### src/rtl/div_pkg.sv
// Shared types and constants for the sequential 4-bit restoring divider.
package div_pkg;

  typedef enum logic [1:0] {
    IDLE = 2'd0,
    CALC = 2'd1,
    DONE = 2'd2
  } div_state_e;

  localparam int unsigned DIV_ITERATIONS = 4;
  localparam logic [3:0]  DBZ_QUOTIENT   = 4'hF;

endpackage

### src/rtl/subtractor_4bit.sv
// 4-bit subtractor: diff = a - b - bin, bout is the borrow out of the MSB.
module subtractor_4bit (
  input  logic [3:0] a,
  input  logic [3:0] b,
  input  logic       bin,
  output logic [3:0] diff,
  output logic       bout
);

  logic [4:0] full;

  assign full = {1'b0, a} - {1'b0, b} - {4'b0000, bin};
  assign diff = full[3:0];
  assign bout = full[4];

endmodule

### src/rtl/divider_4bit_seq.sv
// Sequential 4-bit unsigned restoring divider: one quotient bit per CALC cycle,
// divide-by-zero short-circuits straight to DONE.
module divider_4bit_seq
  import div_pkg::*;
(
  input  logic       clk,
  input  logic       rst,
  input  logic       start,
  input  logic [3:0] dividend,
  input  logic [3:0] divisor,
  output logic       busy,
  output logic       done,
  output logic [3:0] quotient,
  output logic [3:0] remainder,
  output logic       div_by_zero
);

  localparam int unsigned CntW = $clog2(DIV_ITERATIONS);
  localparam logic [CntW-1:0] CntLast = CntW'(DIV_ITERATIONS - 1);

  div_state_e    state_q, state_d;
  logic [3:0]    q_q, q_d;
  logic [3:0]    r_q, r_d;
  logic [3:0]    d_q, d_d;
  logic [CntW-1:0] cnt_q, cnt_d;
  logic [3:0]    quotient_q, quotient_d;
  logic [3:0]    remainder_q, remainder_d;
  logic          dbz_q, dbz_d;

  logic [4:0] s;
  logic [3:0] diff;
  logic       bout;
  logic       take;
  logic [3:0] q_next;
  logic [3:0] r_next;

  // Shifted partial remainder; bit 4 set means it already exceeds any 4-bit divisor.
  assign s = {r_q, q_q[3]};

  subtractor_4bit u_sub (
    .a   (s[3:0]),
    .b   (d_q),
    .bin (1'b0),
    .diff(diff),
    .bout(bout)
  );

  assign take   = s[4] | ~bout;
  assign q_next = {q_q[2:0], take};
  assign r_next = take ? diff : s[3:0];

  always_comb begin
    state_d     = state_q;
    q_d         = q_q;
    r_d         = r_q;
    d_d         = d_q;
    cnt_d       = cnt_q;
    quotient_d  = quotient_q;
    remainder_d = remainder_q;
    dbz_d       = dbz_q;
    unique case (state_q)
      IDLE: begin
        if (start) begin
          if (divisor != 4'd0) begin
            q_d     = dividend;
            d_d     = divisor;
            r_d     = 4'd0;
            cnt_d   = '0;
            state_d = CALC;
          end else begin
            quotient_d  = DBZ_QUOTIENT;
            remainder_d = dividend;
            dbz_d       = 1'b1;
            state_d     = DONE;
          end
        end
      end
      CALC: begin
        q_d   = q_next;
        r_d   = r_next;
        cnt_d = cnt_q + 1'b1;
        if (cnt_q == CntLast) begin
          quotient_d  = q_next;
          remainder_d = r_next;
          dbz_d       = 1'b0;
          state_d     = DONE;
        end
      end
      DONE:    state_d = IDLE;
      default: state_d = IDLE;
    endcase
  end

  always_ff @(posedge clk) begin
    if (rst) begin
      state_q     <= IDLE;
      q_q         <= 4'd0;
      r_q         <= 4'd0;
      d_q         <= 4'd0;
      cnt_q       <= '0;
      quotient_q  <= 4'd0;
      remainder_q <= 4'd0;
      dbz_q       <= 1'b0;
    end else begin
      state_q     <= state_d;
      q_q         <= q_d;
      r_q         <= r_d;
      d_q         <= d_d;
      cnt_q       <= cnt_d;
      quotient_q  <= quotient_d;
      remainder_q <= remainder_d;
      dbz_q       <= dbz_d;
    end
  end

  assign busy        = (state_q == CALC);
  assign done        = (state_q == DONE);
  assign quotient    = quotient_q;
  assign remainder   = remainder_q;
  assign div_by_zero = dbz_q;

endmodule
### config.mk
export PLATFORM = ihp-sg13g2
export DESIGN_NAME = divider_4bit_seq
export DESIGN_NICKNAME = d
export VERILOG_FILES = /design/src/rtl/div_pkg.sv /design/src/rtl/subtractor_4bit.sv /design/src/rtl/divider_4bit_seq.sv
export SDC_FILE = /design/constraint.sdc
export NUM_CORES = 1
export LEC_CHECK = 0
export BUFFER_PORTS_ARGS = -buffer_cell sg13g2_buf_2
export CORE_UTILIZATION = 45
export DETAILED_ROUTE_END_ITERATION = 8
export GPL_TIMING_DRIVEN = 0
export PLACE_DENSITY = 0.74
export RECOVER_POWER = 50
export SKIP_LAST_GASP = 1
export SYNTH_ARGS = -nofsm -noshare
export SYNTH_HDL_FRONTEND = slang
export SYNTH_SLANG_ARGS = --single-unit
### constraint.sdc
create_clock -name clk -period 2.7 [get_ports clk]
set_input_delay 0.405 -clock clk [delete_from_list [all_inputs] [get_ports clk]]
set_output_delay 0.405 -clock clk [all_outputs]
set_load 0.03 [all_outputs]
### ihp-sg13g2_excerpts/config.mk
# Excerpt of ihp-sg13g2/config.mk
# The design's config.mk overrides what is set with ?=.
export DONT_USE_CELLS += \
sg13g2_lgcp_1 \
sg13g2_sighold \
sg13g2_slgcp_1 \
sg13g2_dfrbp_2
export IO_PLACER_V ?= Metal2
export IO_PLACER_H ?= Metal3
export MIN_ROUTING_LAYER    ?= Metal2
export MAX_ROUTING_LAYER    ?= Metal5
### ihp-sg13g2_excerpts/tech.lef
# Excerpt of ihp-sg13g2/lef/sg13g2_tech.lef
LAYER Metal2
  TYPE ROUTING ;
  DIRECTION VERTICAL ;
  PITCH 0.48 ;
  WIDTH 0.20 ;
END Metal2
LAYER Metal3
  TYPE ROUTING ;
  DIRECTION HORIZONTAL ;
  PITCH 0.42 ;
  WIDTH 0.20 ;
END Metal3
LAYER Metal4
  TYPE ROUTING ;
  DIRECTION VERTICAL ;
  PITCH 0.48 ;
  WIDTH 0.20 ;
END Metal4
LAYER Metal5
  TYPE ROUTING ;
  DIRECTION HORIZONTAL ;
  PITCH 0.42 ;
  WIDTH 0.20 ;
END Metal5
# Excerpt of ihp-sg13g2/lef/sg13g2_stdcell.lef
SITE CoreSite
  CLASS CORE ;
  SIZE 0.48 BY 3.78 ;
END CoreSite
### ihp-sg13g2_excerpts/setRC.tcl
# Excerpt of ihp-sg13g2/setRC.tcl
# kohm/um and pF/um, for estimates until the routed wires are extracted.
set_layer_rc -layer Metal2 -resistance 2.53519E-03 -capacitance 1.69121E-04
set_layer_rc -layer Metal3 -resistance 1.54329E-03 -capacitance 1.82832E-04
set_layer_rc -layer Metal4 -resistance 6.31424E-04 -capacitance 1.66454E-04
set_layer_rc -layer Metal5 -resistance 6.84051E-04 -capacitance 8.57431E-05
set_wire_rc -signal -resistance 2.07259E-03 -capacitance 1.73072E-04
set_wire_rc -clock -resistance 2.48603E-03 -capacitance 1.44812E-04
### ihp-sg13g2_excerpts/cells.lib
/* An excerpt, not the whole library; the values are those that the flow read. Cells: for some kinds
   of gate, the type with the most instances after synthesis of run 1. It also covers part of the
   worst setup path after layout of run 1. Delay tables are given for some arcs of that path.
   Everything else is left out. */
/* ihp-sg13g2/lib/sg13g2_stdcell_typ_1p20V_25C.lib */
library (sg13g2_stdcell_typ_1p20V_25C) {
  delay_model : table_lookup;
  capacitive_load_unit (1,pf);
  leakage_power_unit : "1pW";
  time_unit : "1ns";
  voltage_unit : "1V";
  input_threshold_pct_fall : 50;
  input_threshold_pct_rise : 50;
  nom_temperature : 25;
  nom_voltage : 1.2;
  output_threshold_pct_fall : 50;
  output_threshold_pct_rise : 50;
  slew_lower_threshold_pct_fall : 20;
  slew_lower_threshold_pct_rise : 20;
  slew_upper_threshold_pct_fall : 80;
  slew_upper_threshold_pct_rise : 80;
  operating_conditions (sg13g2_stdcell_typ_1p20V_25C) {
    process : 1;
    temperature : 25;
    voltage : 1.2;
  }
  lu_table_template (TIMING_DELAY_7x7ds1) {
    variable_1 : input_net_transition;
    variable_2 : total_output_net_capacitance;
  }
  cell (sg13g2_a21oi_1) {
    area : 9.072;
    cell_leakage_power : 114.477;
    pin (Y) {
      direction : "output";
      function : "!((A1*A2)+B1)";
    }
    pin (A1) {
      direction : "input";
      capacitance : 0.00301392;
      rise_capacitance : 0.00298592;
      fall_capacitance : 0.00304192;
    }
    pin (A2) {
      direction : "input";
      capacitance : 0.00304949;
      rise_capacitance : 0.00309582;
      fall_capacitance : 0.00300316;
    }
    pin (B1) {
      direction : "input";
      capacitance : 0.00287829;
      rise_capacitance : 0.0029488;
      fall_capacitance : 0.00280779;
    }
  }
  cell (sg13g2_buf_1) {
    area : 7.2576;
    pin (X) {
      direction : "output";
      function : "A";
      timing () {
        related_pin : "A";
        timing_sense : positive_unate;
        timing_type : combinational;
        cell_rise (TIMING_DELAY_7x7ds1) {
          index_1 ("0.0186, 0.0966, 0.174, 0.3294, 0.6408, 1.263, 2.5074");
          index_2 ("0.001, 0.0234, 0.039, 0.0648, 0.108, 0.18, 0.3");
          values ( \
            "0.0497009, 0.115315, 0.158891, 0.230819, 0.350969, 0.551218, 0.884669", \
            "0.0829743, 0.149228, 0.192875, 0.26469, 0.385024, 0.585176, 0.91895", \
            "0.103788, 0.170779, 0.214343, 0.286279, 0.406452, 0.606907, 0.940268", \
            "0.132908, 0.202704, 0.246186, 0.317797, 0.437829, 0.63809, 0.971759", \
            "0.172056, 0.249008, 0.292117, 0.363637, 0.483223, 0.683356, 1.01661", \
            "0.224761, 0.315172, 0.358203, 0.429152, 0.5489, 0.747993, 1.08054", \
            "0.295565, 0.406667, 0.45348, 0.525325, 0.64542, 0.845755, 1.1786" \
          );
        }
      }
    }
    pin (A) {
      direction : "input";
      capacitance : 0.00226339;
      rise_capacitance : 0.00229273;
      fall_capacitance : 0.00223405;
    }
  }
  cell (sg13g2_dfrbpq_1) {
    area : 48.9888;
    cell_leakage_power : 510.516;
    pin (Q) {
      direction : "output";
      function : "IQ";
    }
    pin (CLK) {
      direction : "input";
      capacitance : 0.00276968;
      rise_capacitance : 0.00296935;
      fall_capacitance : 0.00253673;
    }
    pin (D) {
      direction : "input";
      capacitance : 0.00141962;
      rise_capacitance : 0.00140953;
      fall_capacitance : 0.00142972;
    }
    pin (RESET_B) {
      direction : "input";
      capacitance : 0.00508666;
      rise_capacitance : 0.00509659;
      fall_capacitance : 0.00507838;
    }
    ff (IQ,IQN) {
      clear : "RESET_B'";
      clocked_on : "CLK";
      next_state : "D";
    }
  }
  cell (sg13g2_nand2_1) {
    area : 7.2576;
    cell_leakage_power : 81.2456;
    pin (Y) {
      direction : "output";
      function : "!(A*B)";
    }
    pin (A) {
      direction : "input";
      capacitance : 0.00288593;
      rise_capacitance : 0.00292764;
      fall_capacitance : 0.00284422;
    }
    pin (B) {
      direction : "input";
      capacitance : 0.00297812;
      rise_capacitance : 0.00309603;
      fall_capacitance : 0.0028602;
    }
  }
  cell (sg13g2_nor2_1) {
    area : 7.2576;
    cell_leakage_power : 82.9235;
    pin (Y) {
      direction : "output";
      function : "!(A+B)";
    }
    pin (A) {
      direction : "input";
      capacitance : 0.00304068;
      rise_capacitance : 0.00301218;
      fall_capacitance : 0.00306918;
    }
    pin (B) {
      direction : "input";
      capacitance : 0.00291906;
      rise_capacitance : 0.00299277;
      fall_capacitance : 0.00284534;
    }
  }
  cell (sg13g2_nor4_2) {
    area : 21.7728;
    pin (Y) {
      direction : "output";
      function : "!(A+B+C+D)";
      timing () {
        related_pin : "A";
        timing_sense : negative_unate;
        timing_type : combinational;
        cell_rise (TIMING_DELAY_7x7ds1) {
          index_1 ("0.0186, 0.0966, 0.174, 0.3294, 0.6408, 1.263, 2.5074");
          index_2 ("0.001, 0.0468, 0.078, 0.1296, 0.216, 0.36, 0.6");
          values ( \
            "0.111204, 0.386114, 0.570494, 0.875226, 1.38517, 2.23498, 3.65122", \
            "0.13666, 0.41212, 0.597162, 0.9026, 1.41326, 2.26325, 3.67965", \
            "0.153314, 0.431654, 0.616906, 0.92241, 1.43355, 2.28362, 3.69974", \
            "0.175937, 0.465974, 0.651832, 0.95763, 1.47227, 2.31937, 3.73643", \
            "0.202236, 0.523651, 0.715443, 1.02435, 1.53574, 2.3867, 3.80406", \
            "0.226634, 0.61119, 0.819002, 1.14323, 1.66535, 2.51877, 3.93516", \
            "0.251214, 0.738489, 0.981652, 1.3404, 1.89618, 2.77534, 4.20275" \
          );
        }
      }
    }
    pin (A) {
      direction : "input";
      capacitance : 0.00575888;
      rise_capacitance : 0.00569235;
      fall_capacitance : 0.0058254;
    }
    pin (B) {
      direction : "input";
      capacitance : 0.00571716;
      rise_capacitance : 0.00569981;
      fall_capacitance : 0.0057345;
    }
    pin (C) {
      direction : "input";
      capacitance : 0.00567206;
      rise_capacitance : 0.00570015;
      fall_capacitance : 0.00564397;
    }
    pin (D) {
      direction : "input";
      capacitance : 0.00553397;
      rise_capacitance : 0.00571868;
      fall_capacitance : 0.00534926;
    }
  }
  cell (sg13g2_or2_1) {
    area : 9.072;
    pin (X) {
      direction : "output";
      function : "(A+B)";
      timing () {
        related_pin : "B";
        timing_sense : positive_unate;
        timing_type : combinational;
        cell_rise (TIMING_DELAY_7x7ds1) {
          index_1 ("0.0186, 0.0966, 0.174, 0.3294, 0.6408, 1.263, 2.5074");
          index_2 ("0.001, 0.0234, 0.039, 0.0648, 0.108, 0.18, 0.3");
          values ( \
            "0.0521907, 0.117816, 0.161141, 0.232647, 0.352077, 0.551049, 0.882594", \
            "0.0863646, 0.152687, 0.196159, 0.267878, 0.387377, 0.586647, 0.917926", \
            "0.107793, 0.174958, 0.218268, 0.289655, 0.40913, 0.608383, 0.940146", \
            "0.137422, 0.208057, 0.251153, 0.322367, 0.44155, 0.640166, 0.97187", \
            "0.17784, 0.256269, 0.299015, 0.369789, 0.488455, 0.687615, 1.01918", \
            "0.228646, 0.320902, 0.363674, 0.434384, 0.553135, 0.751489, 1.08225", \
            "0.29044, 0.405485, 0.452266, 0.524548, 0.644337, 0.84397, 1.17449" \
          );
        }
      }
    }
    pin (A) {
      direction : "input";
      capacitance : 0.00246875;
      rise_capacitance : 0.0024593;
      fall_capacitance : 0.00247819;
    }
    pin (B) {
      direction : "input";
      capacitance : 0.00229712;
      rise_capacitance : 0.00234896;
      fall_capacitance : 0.00224527;
    }
  }
}
---- Yosys cells after proc, flatten, opt, wreduce, memory -nomap -nowiden ----
Index checks and enable logic that the tools add are counted.
word-level totals
  word-level logic and storage cells ...... 52
  bits in latches ......................... 0
  memories ................................ 0
  output and inout bits ................... 11
  input port bits ......................... 11
  RAM bits ................................ 0
  memory bits (read-only) ................. 0
  bits in registers ....................... 25
cells by class
  reduce and logical (&&, ||, !) cells .... 7
  $mul .................................... 0
  bitwise operators ....................... 2
  divide/modulo/power cells ............... 0
  magnitude comparators ................... 0
  add/sub/neg operators ................... 2
  equality and inequality tests ........... 7
  mux-type cells .......................... 26
  shift operators ......................... 0
operators by type and width
  kind                   count
  $mux W4                11
  $pmux W4 S2            4
  $mux W2                5
  $pmux W2 S2            2
  $ne A2 B2 Y1 const B   3
  $reduce_and A3 Y1      2
  $sub A4 B4 Y5          1
  $eq A2 B2 Y1 const B   2
  $reduce_and A4 Y1      1
  $reduce_bool A4 Y1     1
  $mux W1                3
  $add A2 B1 Y2 const B  1
  $eq A2 B1 Y1 const B   1
  $logic_not A2 Y1       1
  $ne A2 B1 Y1 const B   1
  $pmux W1 S2            1
  $reduce_and A2 Y1      1
  $reduce_bool A2 Y1     1
  $not A1 Y1             1
  $or A1 B1 Y1           1

---- Longest topological paths before layout ----
Gate-level depths: netlist of run 1.
  depth after elaboration ................. 6
  mapped depth ............................ 7
  mapped depth without buffers ............ 6

---- By module ----
Synthesis of run 1 repeated with hierarchy kept, for this count alone.
second synthesis, totals
  cell total of the unflattened synthesis .. 153
  area total of the unflattened synthesis .. 2449.4 um2
modules (own cells, without submodules)
  module            area each (um2)  times used  sequential area each (um2)  cells each
  divider_4bit_seq  2199.0           1           1224.7                      129
  subtractor_4bit   250.3            1           0.0                         24

---- Least setup slack after synthesis of run 1 ----
OpenSTA, ideal clock, no wires.
  kind .................................... input port to flip-flop
  start ................................... input divisor[0]
  end ..................................... register remainder_q[0] (netlist: remainder[0])
  stages on the path ...................... 7
  setup slack ............................. 1366 ps
  required time ........................... 2565 ps
  arrival ................................. 1199 ps
  path buffers ............................ 2
  library setup time ...................... 135 ps
  cells stage by stage .................... nor4_2 > and4_1 > buf_2 > or2_1 > buf_2 > o21ai_1 > nor4_2
between the ends
  word-level cells in the longest chain between the ends .. 3
ends and longest elaborated chain
  item                                line                     text
  from (decl)                         divider_4bit_seq.sv:10   input logic [3:0] divisor,
  $reduce_bool A4 Y1                  divider_4bit_seq.sv:64   if (divisor != 4'd0) begin
  $ne A2 B2 Y1 (no source line)       -
  $reduce_and A4 Y1 (no source line)  -
  to (signal assigned)                divider_4bit_seq.sv:111  remainder_q <= remainder_d;
  to (decl)                           divider_4bit_seq.sv:27   logic [3:0] remainder_q, remainder_d;
Every way passes these cells.
A chain may end at the register's enable or synchronous reset.

---- Worst setup path after layout of run 1 ----
  start ................................... input divisor[0]
  end ..................................... register remainder_q[2] (netlist: remainder[2])
The elaborated chain is that of the path after synthesis.

---- Cells and area after synthesis of run 1, for the excerpt's cell types ----
cells by type
  library cell      count  area of all instances (um2)
  dfrbpq_1          25     1224.7
  nor2_1            25     181.4
  a21oi_1           18     163.3
  nand2_1           12     87.1
  buf_1             6      43.5
  or2_1             4      36.3
  nor4_2            3      65.3
  other types (21)  94     939.7
  all cells         187    2741.4

---- Slew, load and delay along the final worst setup path of run 1 ----
Loads are pin plus wire capacitance. Wire resistance can move a delay away from a plain table lookup.
launch
  kind .................................... input port to flip-flop
  input arrival ........................... 0.4050 ns
arcs
  library cell  pins     edge in and out  input wire delay (ns)  input slew (ns)  load capacitance (pF)  arc delay (ns)
  buf_1         A to X   fall to fall     0.0001                 0.0001           0.0086                 0.0635
  nor4_1        A to Y   fall to rise     0.0001                 0.0349           0.0151                 0.2893
  and4_1        D to X   rise to rise     0.0002                 0.2996           0.0029                 0.2211
  buf_1         A to X   rise to rise     0.0000                 0.0412           0.0298                 0.1427
  or2_1         B to X   rise to rise     0.0004                 0.1270           0.0035                 0.1023
  buf_2         A to X   rise to rise     0.0000                 0.0335           0.0349                 0.1150
  o21ai_1       A2 to Y  rise to fall     0.0002                 0.0800           0.0100                 0.0991
  nor4_2        A to Y   fall to rise     0.0001                 0.0769           0.0023                 0.1379
end of the path
  arrival ................................. 1.5770 ns
  required time ........................... 2.7612 ns
  setup slack ............................. 1.1842 ns

==> results.ini, run 1 <==
[drt]
ant_nets=0
first_iter_violations=101
metal2Wirelength_mm=2.82
vias_per_cell=5.80
drtPass1Iterations=4
dr_wl_metal3_mm=2.27
wirelength_mm=5.19
drc=0
dr_wl_metal4_um=97
wl_per_cell_um=21.3
vias=1414

[synth]
ys_ff_latch=25
avgSynthCellArea_sq_um=14.7
yosys_warnings=1
synth_cells=187
synth_area_leaders=dfrbpq_1 45%, nor2_1 6.6%, a21oi_1 6.0%, nor3_1 5.3%, o21ai_1 3.3%
ys_seq_area_share_pct=44.7
synthTopCellsByCount=25 x dfrbpq_1, 25 x nor2_1, 18 x a21oi_1
synth_cell_types=28
ys_dominant_reg_cell=dfrbpq_1
yosysTopAreaCellShare_pct=44.7
yosysTopAreaCell=dfrbpq_1
synth_area_sq_um=2740

[placed_design]
dp.cells=236
place_congestion=0.474
io_buffers=20
hpwlAfterDp_mm=4.09

[timing]
worst_pin_slew_ps=355
fin_tns_setup_ps=0
fanout_violations=0
whs_ps=309
finalSetupViolCount=0
period_minus_slack_ps=1520
relSlewSlack_pct=85.9
hold_violations=0
slew_viol_final=0
fin_skew_ps=3.91
rsz0062_at_grt=no
fmax_mhz=660
period_share_pct=56.1

[worst_setup_path]
crit_fanout=7
endpoint_kind=register
cp.required_ps=2760
arrival_ps=1580
criticalPathCategory=input pin to register
startpoint_type=input pin

[die]
die_h_um=113
core-area_sq_um=5880
start_util_pct=46.6
taps=0
io_pins=22
die_area_sq_um=12800
die_x_um=113
rows=20

[pwr]
total_power_mw=0.773
peakVddDrop_v=0.00424
power_density_nw_per_um2=242
p_leak_nw=172

[cells_and_area]
fill_cells=369
multiInputGateArea_sq_um=1380
layout.nets=254
seqCellArea_sq_um=1220
antenna_cells=0
layout-drive-gt1-share_pct=7.38
fin_cells=244
areaGrowthSynthToFinish_pct=16.3

[global_routing]
overflow=0
grt_max_degree=9
track_usage_pct=5.95
antenna_found_initial=0
grt_pass1_wl_mm=8.38
grt_pass1_vias=1395

[cts]
root_buffer=buf_4
cts_resized=0
clk_latency_ps=190
clock_path_buffers=2
postCtsSetupBuffers=0
path_clk_slew_ps=50
cts_buffers=5
h-tree-depth=2
ctsHoldBuffers=0
cts_tree=built
clock-sinks=25

[min_path]
hold_class=register to register

[run]
drv_cap=0

[run_status]
outcome=complete, no violations

cells in the final DEF (no fill, tap or decap):
cell / n
and3_1: 1
and4_1: 2
and2_1: 6
a21oi_1: 18
nor4_2: 2
or2_1: 4
nand4_1: 2
nor2b_2: 1
xnor2_1: 1
nand3b_1: 2
buf_4: 5
buf_1: 23
mux2_1: 4
tiehi: 25
dfrbpq_1: 25
o21ai_1: 10
a21o_1: 2
inv_1: 13
a221oi_1: 5
nand2_1: 12
nor3_1: 16
nor2_1: 25
nand2b_1: 9
nor2b_1: 6
nand3_1: 6
or3_1: 3
a22oi_1: 3
nor4_1: 3
buf_2: 10
flip-flops by register name, indices dropped and copies added, names as in the netlist:
register / cells
remainder: 4
d_q: 4
cnt_q: 2
state_q: 2
div_by_zero: 1
q_q: 4
quotient: 4
r_q: 4
layout make-up:
type,instances,area share (%)
inverter,10,1.71
buffer,8,1.88
clock inverter,3,0.512
multi-input combinational,143,43.3
clock buffer,5,2.28
tie,25,5.69
sequential,25,38.4
timing repair buffer,25,6.20
logic make-up after synthesis:
logic type | count (synthesis) | share of synthesized area (%)
simple gates | 100 | 33.6
xor+xnor | 1 | 0.529
compound gates | 38 | 14.0
flops | 25 | 44.7
buf+inv | 18 | 4.24
mux | 4 | 2.65
other cells | 1 | 0.265
metrics by stage:
| stage | utilization, % | worst slack [ps] | instance area (sq um) |
|---|---|---|---|
| 5_1_grt | 54.3 | 1090 | 3190 |
| 3_3_place_gp | 52.7 | 1140 | 3100 |
| 6_report | 54.3 | 1180 | 3190 |
| 4_1_cts | 54.8 | 1190 | 3220 |
| 3_5_place_dp | 53.3 | 1160 | 3130 |
| 2_1_floorplan | - | 1370 | 2920 |
worst max-delay path: stages:
cell and delay, ps:
buf_1 60, nor4_1 290, and4_1 220, buf_1 140, or2_1 100, buf_2 110
o21ai_1 100, nor4_2 140
routing by layer:
layer / share of wire (%) / track usage, % / vias to the layer above
Metal5: 0 / 0 / -
Metal2: 54 / 15.1 / 627
Metal3: 44 / 9.41 / 28
Metal4: 1.9 / 0 / 0
Metal1: - / - / 759
final timing paths:
check	startpoint	endpoint	slack, ps	cells past startpoint
max	divisor[0]	remainder[2]	1180	8
min	quotient[0]	quotient[0]	310	2
max reg2reg	state_q[0]	remainder[3]	1360	8
min reg2reg	quotient[0]	quotient[0]	310	2
power breakdown:
part / total (mW) / internal (mW) / switching, mW
registers: 0.532 / 0.521 / 0.0117
clock network: 0.155 / 0.0719 / 0.0828
logic: 0.0857 / 0.0318 / 0.0538
No activity file was read; power rests on OpenSTA's default activity.
==> run 2, diff against run 1 <==
--- a/config.mk
+++ b/config.mk
@@ -9,7 +9,7 @@
 export CORE_UTILIZATION = 45
 export DETAILED_ROUTE_END_ITERATION = 8
 export GPL_TIMING_DRIVEN = 0
-export PLACE_DENSITY = 0.74
+export PLACE_DENSITY = 0.76
 export RECOVER_POWER = 50
 export SKIP_LAST_GASP = 1
 export SYNTH_ARGS = -nofsm -noshare
==> constraint.sdc (replaced) <==
create_clock -name clk -period 1.3 [get_ports clk]
set_input_delay 0.195 -clock clk [delete_from_list [all_inputs] [get_ports clk]]
set_output_delay 0.195 -clock clk [all_outputs]
set_load 0.03 [all_outputs]
==> results.ini, run 2 (same netlist as run 1, synthesis figures left out) <==
[drt]
vias_per_cell=5.76
first_iter_violations=126
wirelength_mm=5.14
ant_nets=0
wl_per_cell_um=21.0
drc=0
vias=1411
drtPass1Iterations=4

[timing]
period_minus_slack_ps=1210
fanout_violations=0
hold_violations=0
relSlewSlack_pct=86.5
period_share_pct=92.7
fmax_mhz=830
worst_pin_slew_ps=338
fin_skew_ps=1.54
setup_ws_ps=94.6
fin_tns_setup_ps=0
slew_viol_final=0
whs_ps=178
finalSetupViolCount=0

[worst_setup_path]
cpPeakStageDelay_ps=190
r2r-start=state_q[1]
cp.required_ps=1360
r2r_slack_ps=90
crit_path_start=state_q[1]
reg2reg_to=remainder[3]
arrival_ps=1260
reg2reg_depth=8
path_cells=nand2b_2 > inv_1 > buf_1 > buf_4 > and2_1 > o21ai_1 > and4_1 > a221oi_1
endpoint=remainder[3]
crit_fanout=8
endpoint_kind=register
startpoint_type=register
criticalPathCategory=register to register
slowest_stage=dfrbpq_1

[cells_and_area]
fin_area_sq_um=3230
final_cell_mix=25 x dfrbpq_1, 25 x tiehi, 24 x nor2_1
fin_cells=245
fill_cells=353
layout-drive-gt1-share_pct=10.6
layout.nets=255
areaGrowthSynthToFinish_pct=17.9
antenna_cells=0

[cts]
path_clk_slew_ps=50
clock_path_buffers=2
cts_tree=built
ctsHoldBuffers=0
root_buffer=buf_4
h-tree-depth=2
cts_buffers=5
clock-sinks=25
clk_latency_ps=190

[die]
taps=0
rows=20
io_pins=22
die_h_um=113
die_x_um=113
core-area_sq_um=5880
start_util_pct=46.6
die_area_sq_um=12800

[min_path]
hold_class=input pin to register

[pwr]
switching_share_pct=19.1
p_leak_nw=173
power_density_nw_per_um2=498
switching_power_mw=0.308
peakVddDrop_v=0.00356
power.internal_mw=1.30
pwr-share-clk_pct=19.8
comb_power_share_pct=11.5
pwr-share-seq_pct=68.7

[global_routing]
overflow=0
antenna_found_initial=0
grt_max_degree=9
grt_pass1_vias=1447
track_usage_pct=5.90
grt_pass1_wl_mm=8.48

[placed_design]
placed_area_sq_um=3130
dp.cells=236
hpwlAfterDp_mm=3.97
dp_worst_setup_slack_ps=-50.4
io_buffers=20
place_congestion=0.481

[run_status]
outcome=complete, no violations

[run]
drv_cap=0

==> run 2: cell types whose count changed in the layout (fill, tap and decap cells not counted), sizes merged <==
cell  delta
buf      +1
==> run 2: area by class of cell <==
class / instances / area (sq um) / area share, %
buffer: 8 / 61.7 / 1.91
inverter: 10 / 54.4 / 1.68
tie: 25 / 181 / 5.61
multi-input combinational: 143 / 1400 / 43.4
sequential: 25 / 1220 / 37.9
clock buffer: 5 / 72.6 / 2.25
timing repair buffer: 26 / 218 / 6.74
clock inverter: 3 / 16.3 / 0.505
==> run 2: stage by stage <==
step,util [%],power [mW]
finish,55.0,1.61
global route,55.0,1.68
CTS,54.8,1.61
detailed placement,53.3,1.30
global placement,52.7,1.29
floorplan,-,1.24
==> run 2: worst max-delay path: cells and delay by family (launching register included) <==
kind	cells	cell delay [ps]
simple gates	3	350
compound gates	2	170
flops	1	190
buf+inv	3	360
==> run 2: timing repair <==
action                                  CTS  global route
setup buffers                             0             1
gates resized for setup                   1             4
cloned                                    0             0
hold endpoints to repair                  0             0
pin swaps                                 0             1
endpoints found under the setup margin    2             7
==> run 2: routing by layer <==
layer / wire (um) / track usage (%)
Metal5: 0 / 0
Metal2: 2740 / 14.5
Metal4: 140 / 0
Metal3: 2260 / 9.67
==> run 2: power groups by stage <==
stage | sequential (mW) | combinational (mW) | clock [mW]
2_1_floorplan | 1.12 | 0.121 | 0
3_3_place_gp | 1.12 | 0.169 | 0
3_5_place_dp | 1.12 | 0.176 | 0
4_1_cts | 1.10 | 0.177 | 0.330
5_1_grt | 1.11 | 0.207 | 0.360
6_report | 1.11 | 0.185 | 0.319
==> run 2: worst min-delay path by stage <==
stage	startpoint	to	slack, ps	cells past startpoint
final	divisor[0]	d_q[0]	180	3
after global routing	divisor[2]	d_q[2]	170	3
after CTS	divisor[0]	d_q[0]	170	3
after detailed placement	quotient[0]	quotient[0]	300	2
after global placement	quotient[0]	quotient[0]	300	2
after floorplan	cnt_q[1]	cnt_q[1]	290	2
